===== src/rtl/spice_node_acc.sv =====
// spice_node_acc
// N-input circuit-node integrator for the SPICE-style netlist engine.
// Each step sums the N branch currents into a registered adder stage. The
// sum is then scaled by 1/C, modelled as an arithmetic right shift by CSHIFT.
// The scaled value is integrated into the node voltage with saturation.
// A hold input pins the node to an external voltage (driven node / rail), and
// a sticky flag records any integration that had to be clipped.
//
// Parameters:
//   W       signed width of each branch current and of the node voltage
//   N       number of branch-current inputs
//   CSHIFT  arithmetic right shift applied to the summed current
//
// Ports:
//   eclk     in   engine clock, all state updates on the rising edge
//   ereset   in   asynchronous active-high reset
//   i_in     in   N*W flattened signed currents, input k at [k*W +: W]
//   step     in   integrate strobe, samples i_in on this edge
//   hold     in   force v to vhold on this edge
//   vhold    in   W-bit signed hold voltage
//   clr_sat  in   clear the sticky saturation flag
//   v        out  W-bit signed node voltage
//   vld      out  one-cycle pulse, v was updated by integration
//   sat      out  sticky flag, an integration clipped
module spice_node_acc #(
    parameter int W      = 16,
    parameter int N      = 4,
    parameter int CSHIFT = 0
) (
    input  logic                eclk,
    input  logic                ereset,
    input  logic [N*W-1:0]      i_in,
    input  logic                step,
    input  logic                hold,
    input  logic signed [W-1:0] vhold,
    input  logic                clr_sat,
    output logic signed [W-1:0] v,
    output logic                vld,
    output logic                sat
);

    // Sum width grows by ceil(log2 N) bits so the adder tree can never wrap.
    localparam int SW = (N == 1) ? W : W + $clog2(N);

    localparam logic signed [W-1:0]  VMAXW = {1'b0, {(W-1){1'b1}}};
    localparam logic signed [W-1:0]  VMINW = {1'b1, {(W-1){1'b0}}};
    localparam logic signed [SW:0]   TMAX  = (SW+1)'(VMAXW);
    localparam logic signed [SW:0]   TMIN  = (SW+1)'(VMINW);

    logic signed [SW-1:0] sumAll;
    logic signed [SW-1:0] isum;
    logic                 p1;
    logic signed [SW-1:0] dScaled;
    logic signed [SW:0]   tSum;
    logic signed [W-1:0]  vInt;
    logic                 clip;

    // Adder stage: sign-extend every branch current to SW bits and add them.
    always_comb begin
        sumAll = '0;
        for (int k = 0; k < N; k++) begin
            sumAll = sumAll + SW'($signed(i_in[k*W +: W]));
        end
    end

    // Integration stage: scale by 1/C (floor shift), add to v one bit wider
    // than the sum so the addition itself cannot overflow, then clamp to the
    // representable voltage range and flag whether clamping occurred.
    always_comb begin
        dScaled = isum >>> CSHIFT;
        tSum    = (SW+1)'(v) + (SW+1)'(dScaled);
        vInt    = tSum[W-1:0];
        clip    = 1'b0;
        if (tSum > TMAX) begin
            vInt = VMAXW;
            clip = 1'b1;
        end else if (tSum < TMIN) begin
            vInt = VMINW;
            clip = 1'b1;
        end
    end

    // State update. hold overrides a pending integration on the same edge,
    // yet stage 1 keeps capturing so integration resumes from vhold. A clip
    // on the same edge as clr_sat leaves the flag set.
    always_ff @(posedge eclk or posedge ereset) begin
        if (ereset) begin
            isum <= '0;
            p1   <= 1'b0;
            v    <= '0;
            vld  <= 1'b0;
            sat  <= 1'b0;
        end else begin
            if (step) begin
                isum <= sumAll;
                p1   <= 1'b1;
            end else begin
                p1   <= 1'b0;
            end

            if (hold) begin
                v   <= vhold;
                vld <= 1'b0;
            end else if (p1) begin
                v   <= vInt;
                vld <= 1'b1;
            end else begin
                vld <= 1'b0;
            end

            if (p1 && !hold && clip) begin
                sat <= 1'b1;
            end else if (clr_sat) begin
                sat <= 1'b0;
            end
        end
    end

endmodule

===== config.mk =====
export PLATFORM = asap7
export DESIGN_NAME = spice_node_acc
export DESIGN_NICKNAME = d
export VERILOG_FILES = /design/src/rtl/spice_node_acc.sv
export SDC_FILE = /design/constraint.sdc
export NUM_CORES = 1
export LEC_CHECK = 0
export ABC_AREA = 0
export BUFFER_PORTS_ARGS = -buffer_cell BUFx2_ASAP7_75t_R
export CELL_PAD_IN_SITES_DETAIL_PLACEMENT = 0
export CELL_PAD_IN_SITES_GLOBAL_PLACEMENT = 1
export CORE_MARGIN = 2
export CORE_UTILIZATION = 44
export CORNER = TC
export DETAILED_ROUTE_END_ITERATION = 16
export GPL_ROUTABILITY_DRIVEN = 1
export MAX_ROUTING_LAYER = M5
export PLACE_DENSITY_LB_ADDON = 0.1
export SYNTH_ARGS = -nofsm -noshare
export SYNTH_HDL_FRONTEND = slang
export SYNTH_SLANG_ARGS = --single-unit

===== constraint.sdc =====
# times in ps, capacitances in fF
create_clock -name eclk -period 750 [get_ports eclk]
set_clock_uncertainty 10 [all_clocks]
set_input_delay 112.5 -clock eclk [delete_from_list [all_inputs] [get_ports eclk]]
set_output_delay 112.5 -clock eclk [all_outputs]
set_load 2 [all_outputs]

==> flow_metrics.tcl, run 1 <==
set metrics [dict create \
    status "finished, final reports clean" \
    min_path_type "register to register" \
    yosysSeqAreaShare 0.227 \
    rows 43 \
    crit_type "primary input to register" \
    synth_fa_ha_area_frac 0.158 \
    post-route-period-util 0.775 \
    slowest_delay_ps 87 \
    yosys_register_bits 37 \
    grt_pass1_vias 4147 \
    clkLatencyLatePin_ps 57 \
    crit_path_end_kind "register" \
    yosys-top-cells-area "DFFASRHQNx1, FAx1, XNOR2x2, XOR2x2, MAJx2" \
    finalWirelength_mm 1.18 \
    fp.dieH_um 15.8 \
    fin_nets 711 \
    cts_post_setup_buffers_inserted 0 \
    cts_buffer_depth 2 \
    synth_comb_area_leader "compound AO/OA/AOI/OAI gates" \
    setup_viol 0 \
    cap_viol_max_count 0 \
    io_buffers 102 \
    async_reset_ff_frac 1.00 \
    crit_path_top_delay_cell "FAx1" \
    cts.sinks 37 \
    grt_max_degree 38 \
    clk_pin_slew_ps 22 \
    cts_hold_buf 0 \
    fin_setup_tns_ps 0 \
    tritoncts "done" \
    drc 0 \
    postCtsResizedCells 0 \
    comb_power_share 0.739 \
    power_density_nw_per_um2 9130 \
    die_x_um 15.8 \
    diodes 0 \
    leakage_nw 46.3 \
    dieArea_sq_um 251 \
    track_usage 0.0766 \
    slew_viol_final 0 \
    vdd_drop_max_v 0.00282 \
    htree_levels 2 \
    yosys.area_share.simple 0.173 \
    hold_viol_final 0 \
    whs_ps 46.7 \
    yosys_warnings 1 \
    seqPwrFrac 0.204 \
    place_congestion 0.568 \
    drtIter0Drc 140 \
    cts_buffers 5 \
    tightest_slew_ps 230 \
    layout_min_cycle_time_ps 581 \
    switchingPower_mw 0.268 \
    syn_area_sq_um 61.7 \
    routed-via-count 4226 \
    syn_inst 459 \
    synth_top_area_cell "DFFASRHQNx1" \
    worstSetupStartpointType "primary input" \
    rsz0062_at_grt "no" \
    internal_power_mw 0.399 \
    crit_buf_inv 3 \
    io_pins 103 \
    yosys.area.top_type_share 0.227 \
    drive_above_1_share 0.488 \
    ant_nets 0 \
    required_ps 777 \
    drt_pass1_iterations 3 \
    ff2ff_setup_slack_ps 214 \
    syn_avg_cell_area_sq_um 0.134 \
    cp_max_fo 4 \
    synth_compound_area_frac 0.213 \
    yosys-top-cells-count "INVx1, DFFASRHQNx1, XNOR2x2, FAx1, AO21x1" \
    crit_family "adder cells" \
    grt_pass1_wl_mm 1.94 \
    crit_chain "BUFx2, FAx1, FAx1, INVx1, FAx1, INVx1, MAJx2, MAJx2, OA221x2, OA31x2, OA31x2, MAJx2, OR4x1, NAND3x1" \
    clkPwrFrac 0.057 \
    yosys.area_share.xor_xnor 0.167 \
    max_freq_ghz 1.72 \
    synth_cell_types 37 \
    core-area_sq_um 137 \
    switching_share 0.402 \
    initial_core_util 0.451 \
    dpl.hpwl_mm 1.06 \
    syn2layout_area_growth_pct 18.5 \
    slew_headroom 0.282 \
    synth_ff_type "DFFASRHQNx1" \
    wl_per_cell_um 1.74 \
    critPathArrivalTime_ps 608 \
    viasPerCell 6.21 \
    clockRootBuffer "BUFx4" \
    synth.most_common_cell "INVx1" \
    grt_overflow 0 \
]
[cell usage in the layout (no fill, tap or decap), types with 6 or more instances in the layout]
cell         instances
BUFx2              102
INVx1               62
XNOR2x2             37
DFFASRHQNx1         37
TIEHIx1             37
FAx1                33
AO21x1              32
NAND2x1             26
OA21x2              26
XOR2x2              25
MAJx2               23
OR2x2               21
AND2x2              16
OR3x1               15
AND3x1              14
OA211x2             13
AO221x1             12
OR4x1                9
NOR2x1               7
OA22x2               6
OAI21x1              6
[metal layers]
metal,wire [um],GRT usage,part of all wire,up-vias
M1,-,-,-,1712
M2,498,0.135,0.42,2303
M3,499,0.102,0.42,172
M4,112,0.0282,0.095,39
M5,73,0.0253,0.062,0
M6,0,-,0,0
M7,0,-,0,-
[cell type report]
type                    instances  area, sq um
repair buffers                103         7.52
inverters                      62         2.71
well taps                      86         2.51
multi-input cells             347         43.9
fillers                       781         63.6
clock buffers                   6        0.685
clock inverters                 2        0.160
flip-flops and latches         37         14.0
tie cells                      37         1.62
[power by group through the flow]
| stage | sequential (mW) | combinational (mW) | clock [mW] |
|---|---|---|---|
| CTS | 0.137 | 0.497 | 0.0389 |
| finish | 0.136 | 0.493 | 0.0379 |
| floorplan | 0.130 | 0.450 | 0 |
| global route | 0.140 | 0.517 | 0.0406 |
| detailed placement | 0.139 | 0.496 | 0 |
| global placement | 0.138 | 0.493 | 0 |
[registers in the layout, summed over array words and instances (netlist names)]
register,count
p1,1
v,16
sat,1
dScaled,18
vld,1
[kinds of logic (layout without fill, tap and decap cells)]
group | Yosys count | after routing
xor gates and xnor gates | 64 | 64
adders and majority gates | 56 | 56
AOI/OAI and AO/OA | 111 | 111
other | 1 | 37
DFF | 37 | 37
and+or+nand+nor | 116 | 116
buffers and inverters | 74 | 173
[final timing paths]
path                       startpoint          end  cells past startpoint
min reg2reg                       sat          sat                      1
max reg2reg                      v[7]        v[14]                     12
max in group asynchronous      ereset          sat                      3
min                               sat          sat                      1
min in group asynchronous      ereset           p1                      3
max                          i_in[18]  dScaled[15]                     14
[stage by stage]
stage,power [mW],util,std cells,cell area (sq um),worst slack [ps]
final,0.668,0.535,680,73.1,169
after floorplan,0.580,-,495,63.3,143
after global placement,0.631,0.529,672,72.3,107
after global routing,0.698,0.535,680,73.1,156
after detailed placement,0.635,0.529,672,72.3,97.4
after CTS,0.672,0.535,680,73.1,165
No activity file was read; power rests on OpenSTA's default activity.
==> run 2, diff against run 1 <==
- ABC_AREA: 0 -> 1
- CORE_UTILIZATION: 44 -> 45
- clock period: 750 -> 600 ps (I/O delays scaled with it)
==> run 2 against run 1 <==
Synthesized area grew 6.1%. Clock power increased by 19%. Global-route usage grew 0.19 points. Critical path depth up 1. Non-clock buffer count stayed put. Setup slack lost 110 ps. Synthesized cell count is 11% higher. Die area is 2.8% higher. Register-to-register slack got worse by 160 ps. Power grew 32%. Sequential power rose by 18%. Final cell count increased by 7.9%.
==> flow_metrics.tcl, run 2 <==
set metrics [dict create \
    m3WireLength_um 603 \
    slew_viol_final 0 \
    fin_ws_ps 55.0 \
    grt_max_degree 38 \
    track_usage 0.0785 \
    crit_family "compound AO/OA/AOI/OAI gates" \
    power_density_nw_per_um2 11600 \
    io_buffers 102 \
    dieArea_sq_um 258 \
    setup_viol 0 \
    cts.sinks 37 \
    internal_power_mw 0.439 \
    synth_cell_types 33 \
    grtUsagem4 0.0234 \
    max_freq_ghz 1.83 \
    initial_core_util 0.460 \
    r2r-end "v[9]" \
    syn_inst 511 \
    r2r-start "dScaled[3]" \
    final_cell_mix "BUFx2, INVx1, NOR2x1, XOR2x2, AOI21x1" \
    cap_viol_max_count 0 \
    gr-usage-m2 0.120 \
    final_common_cell "BUFx2" \
    die_x_um 16.1 \
    syn_area_sq_um 65.5 \
    vdd_drop_max_v 0.00316 \
    async_reset_ff_frac 1.00 \
    synth_top_area_cell "DFFASRHQNx1" \
    largest_reg_flops 18 \
    seq_area_sq_um 14.0 \
    syn2layout_area_growth_pct 16.7 \
    core-area_sq_um 142 \
    tritoncts "done" \
    syn_avg_cell_area_sq_um 0.128 \
    tightest_slew_ps 175 \
    cts_hold_buf 0 \
    postCtsResizedCells 0 \
    grt-busiest-layer "M3" \
    routed-via-count 4397 \
    place_ws_ps 60.2 \
    cts_buffer_depth 2 \
    switching_share 0.503 \
    drt_pass1_iterations 4 \
    worstSetupStartpointType "register" \
    post-route-period-util 0.908 \
    clkPwrFrac 0.051 \
    drive_above_1_share 0.348 \
    yosys_register_bits 37 \
    cts_buffers 5 \
    crit_buf_inv 2 \
    fp.dieH_um 16.1 \
    diodes 0 \
    crit_type "register to register" \
    crit_chain "INVx1, NAND2x2, NAND2x2, NOR2x2, AOI21x1, NOR3x1, AOI21x1, INVx1, AO32x1, FAx1, AOI21x1, NAND2x2, NAND2x2, AOI21x1, OAI21x1" \
    fin_setup_tns_ps 0 \
    min_path_type "primary input to register" \
    ff2ff_setup_slack_ps 55 \
    yosys-top-cells-count "INVx1, NOR2x1, XOR2x2, AOI21x1" \
    clkLatencyLatePin_ps 57 \
    p_total_mw 0.884 \
    yosys-top-cells-area "DFFASRHQNx1, XOR2x2, FAx1, NOR2x1, AOI21x1" \
    grt_overflow 0 \
    yosys_warnings 1 \
    grt_pass1_wl_mm 2.07 \
    cts_post_setup_buffers_inserted 0 \
    slowest_delay_ps 107 \
    routed-wl-m4_um 116 \
    fin_nets 763 \
    grt_pass1_vias 4526 \
    comb_power_share 0.767 \
    multiInputGateArea_sq_um 46.0 \
    grtUsagem3 0.122 \
    htree_levels 2 \
    whs_ps 41.1 \
    seqPwrFrac 0.182 \
    required_ps 626 \
    clockRootBuffer "BUFx4" \
    m2Wirelength_um 446 \
    rows 44 \
    nFillCells 785 \
    finalWirelength_mm 1.26 \
    min_from "vhold[7]" \
    place_congestion 0.568 \
    yosys.area.top_type_share 0.214 \
    clk_pin_slew_ps 24 \
    hold_depth 3 \
    yosysSeqAreaShare 0.214 \
    drtIter0Drc 77 \
    dpl.hpwl_mm 1.13 \
    io_pins 103 \
    status "finished, final reports clean" \
    drc 0 \
    hold_viol_final 0 \
    leakage_nw 47.4 \
    crit_path_end_kind "register" \
    ant_nets 0 \
    min_to "v[7]" \
    reg2reg_depth 15 \
    crit_path_top_delay_cell "FAx1" \
    layout_min_cycle_time_ps 545 \
    viasPerCell 5.99 \
    synth.most_common_cell "INVx1" \
    wl_per_cell_um 1.72 \
    synth_ff_type "DFFASRHQNx1" \
    final_util 0.536 \
    critPathArrivalTime_ps 571 \
    rsz0062_at_grt "no" \
    slew_headroom 0.454 \
    cp_max_fo 14 \
    switchingPower_mw 0.445 \
]
## run 2: cell count changes in the layout (fill, tap and decap cells not counted), sizes merged, moves of 18 or more
cell | previous run | this run
XOR2 | 25 | 45
NAND2 | 26 | 44
NOR2 | 7 | 62
AOI21 | 4 | 42
INV | 64 | 86
OAI21 | 6 | 37
OR2 | 21 | 2
XNOR2 | 39 | 15
MAJ | 23 | 2
## run 2: per-stage QoR
| stage | std cells | area [sq um] |
|---|---|---|
| floorplan | 547 | 67.0 |
| global placement | 726 | 75.6 |
| detailed placement | 726 | 75.6 |
| CTS | 734 | 76.4 |
| global route | 734 | 76.4 |
| finish | 734 | 76.4 |
## run 2: per-layer routing
layer	share of wire	vias to the layer above
M1	-	1775
M6	0	0
M7	0	-
M3	0.48	188
M5	0.073	0
M4	0.092	61
M2	0.35	2373
## run 2: logic make-up after synthesis
logic type	after synthesis	synth area share
AND/OR/NAND/NOR	136	0.198
AO/OA/AOI/OAI	146	0.250
adder cells (fa/ha/maj)	35	0.107
buffers and inverters	96	0.0824
XOR/XNOR	60	0.147
other	1	0.000668
flip-flops	37	0.214
## run 2: power groups by stage
stage / logic, mW / registers [mW] / clock network [mW]
final: 0.678 / 0.161 / 0.0450
after global routing: 0.715 / 0.165 / 0.0482
after CTS: 0.685 / 0.162 / 0.0456
after detailed placement: 0.684 / 0.164 / 0
after global placement: 0.679 / 0.163 / 0
after floorplan: 0.640 / 0.152 / 0
## run 2: final cells by class
type,instances,area share
Timing Repair Buffer,103,0.0985
Tie cell,37,0.0212
Clock buffer,6,0.00763
Inverter,84,0.0513
Tap cell,88,0.0336
Sequential cell,37,0.184
Multi-Input combinational cell,377,0.602
Clock inverter,2,0.00229
## run 2: worst max path at each step
stage | to | start | depth (start not counted) | slack (ps)
2_1_floorplan | v[0] | dScaled[3] | 16 | 94
3_3_place_gp | v[0] | dScaled[3] | 15 | 73
3_5_place_dp | v[9] | dScaled[3] | 15 | 60
4_1_cts | v[9] | dScaled[3] | 15 | 56
5_1_grt | v[9] | dScaled[3] | 15 | 29
6_report | v[9] | dScaled[3] | 15 | 55
## run 2: tightest hold or removal path: stages
cell and delay (ps):
BUFx2 16, AOI22x1 11, OAI21x1 8
==> run 3, diff against run 2 <==
- clock period: 600 -> 580 ps (I/O delays scaled with it)
==> run 3 against run 2 <==
Clock power is 11% higher. Non-clock buffer count did not move. Final cell count is the same. Via count grew 1.1%.
==> flow_metrics.tcl, run 3 (synthesis results as in run 2) <==
set metrics [dict create \
    vdd_drop_max_v 0.00338 \
    cts_hold_buf 0 \
    drc 0 \
    final_cell_mix "BUFx2, INVx1, NOR2x1, XOR2x2, AOI21x1" \
    track_usage 0.0779 \
    grt_pass1_wl_mm 2.05 \
    hold_viol_final 0 \
    initial_core_util 0.460 \
    clk_pin_slew_ps 24 \
    drive_above_1_share 0.348 \
    status "finished, final reports clean" \
    crit_start "dScaled[3]" \
    largest_reg_flops 18 \
    diodes 0 \
    slowest_delay_ps 106 \
    grt_pass1_vias 4519 \
    required_ps 606 \
    crit_path_end_kind "register" \
    r2r-start "dScaled[3]" \
    slew_viol_final 0 \
    grtUsagem3 0.123 \
    layout_min_cycle_time_ps 543 \
    rows 44 \
    clockRootBuffer "BUFx4" \
    clkLatencyLatePin_ps 56 \
    crit_type "register to register" \
    ant_nets 0 \
    post-route-period-util 0.936 \
    postCtsResizedCells 0 \
    cp_max_fo 14 \
    grt_max_degree 38 \
    dieArea_sq_um 258 \
    final_common_cell "BUFx2" \
    power_density_nw_per_um2 12000 \
    min_from "vhold[13]" \
    leakage_nw 47.6 \
    tritoncts "done" \
    crit_chain "INVx1, NAND2x2, NAND2x2, NOR2x2, AOI21x1, NOR3x1, AOI21x1, INVx1, AO32x1, FAx1, AOI21x1, NAND2x2, NAND2x2, AOI21x1, OAI21x1" \
    place_ws_ps 39.9 \
    slew_headroom 0.464 \
    fin_ws_ps 36.8 \
    crit_family "compound AO/OA/AOI/OAI gates" \
    htree_levels 2 \
    min_path_type "primary input to register" \
    grtUsagem4 0.0254 \
    cts_buffers 5 \
    finalWirelength_mm 1.25 \
    cts.sinks 37 \
    io_pins 103 \
    rsz0062_at_grt "no" \
    io_buffers 102 \
    worstSetupStartpointType "register" \
    core-area_sq_um 142 \
    cts_buffer_depth 2 \
    gr-usage-m2 0.117 \
    fin_setup_tns_ps 0 \
    fp.dieH_um 16.1 \
    crit_buf_inv 2 \
    tightest_slew_ps 172 \
    drt_pass1_iterations 2 \
    dpl.hpwl_mm 1.13 \
    grt-busiest-layer "M3" \
    drtIter0Drc 73 \
    place_congestion 0.568 \
    syn2layout_area_growth_pct 16.9 \
    setup_viol 0 \
    max_freq_ghz 1.84 \
    wl_per_cell_um 1.70 \
    viasPerCell 6.06 \
    fin_nets 763 \
    cap_viol_max_count 0 \
    cts_post_setup_buffers_inserted 0 \
    grt_overflow 0 \
    nFillCells 807 \
    crit_path_top_delay_cell "FAx1" \
    die_x_um 16.1 \
    routed-via-count 4446 \
    critPathArrivalTime_ps 569 \
]
-- run 3: cell count changes in the layout (fill, tap and decap cells not counted) --
cell   before  now
BUFx2     103  102
INVx4       4    5
BUFx8       0    1
INVx5       1    0
-- run 3: per-stage QoR --
stage,instances,instance area (sq um),util,power [mW],hold slack [ps]
final,734,76.5,0.537,0.917,38.5
after global routing,734,76.5,0.537,0.962,36.0
after CTS,734,76.5,0.537,0.927,37.4
after detailed placement,726,75.6,0.531,0.876,55.1
after global placement,726,75.6,0.531,0.871,54.3
after floorplan,547,67.0,-,0.820,51.8
-- run 3: worst register-to-register path, stage delays in order (launching register included) --
cell         delay (ps)
DFFASRHQNx1          79
INVx1                26
NAND2x2              17
NAND2x2              18
NOR2x2               16
AOI21x1              22
NOR3x1               22
AOI21x1              22
INVx1                11
AO32x1               34
FAx1                106
AOI21x1              35
NAND2x2              20
NAND2x2              46
AOI21x1              25
OAI21x1              15
-- run 3: per-layer routing --
metal  routed length, um  up-vias
M2                   459     2448
M5                    83        0
M6                     0        0
M7                     0        -
M1                     -     1774
M4                   109       58
M3                   599      166
-- run 3: final timing paths --
kind | cells past startpoint | to | slack (ps)
max | 15 | v[9] | 37
min | 3 | v[13] | 38
max reg2reg | 15 | v[9] | 37
min reg2reg | 1 | vld | 54
max in group asynchronous | 3 | v[1] | 474
min in group asynchronous | 3 | dScaled[17] | 55
-- run 3: layout make-up --
cell class                      count  area, sq um  area share
Tie cell                           37         1.62      0.0212
Timing Repair Buffer              103         7.52      0.0984
Tap cell                           88         2.57      0.0335
Multi-Input combinational cell    377         46.0       0.601
Inverter                           84         3.92      0.0513
Clock inverter                      2        0.160     0.00210
Sequential cell                    37         14.0       0.183
Clock buffer                        6        0.685     0.00896
-- run 3: where the power goes --
group          switching [mW]  internal (mW)  leakage, nW  total [mW]
logic                   0.381          0.320         40.1       0.701
clock network          0.0270         0.0229         1.01      0.0499
registers              0.0509          0.116         6.50       0.167
total                   0.459          0.458         47.6       0.917
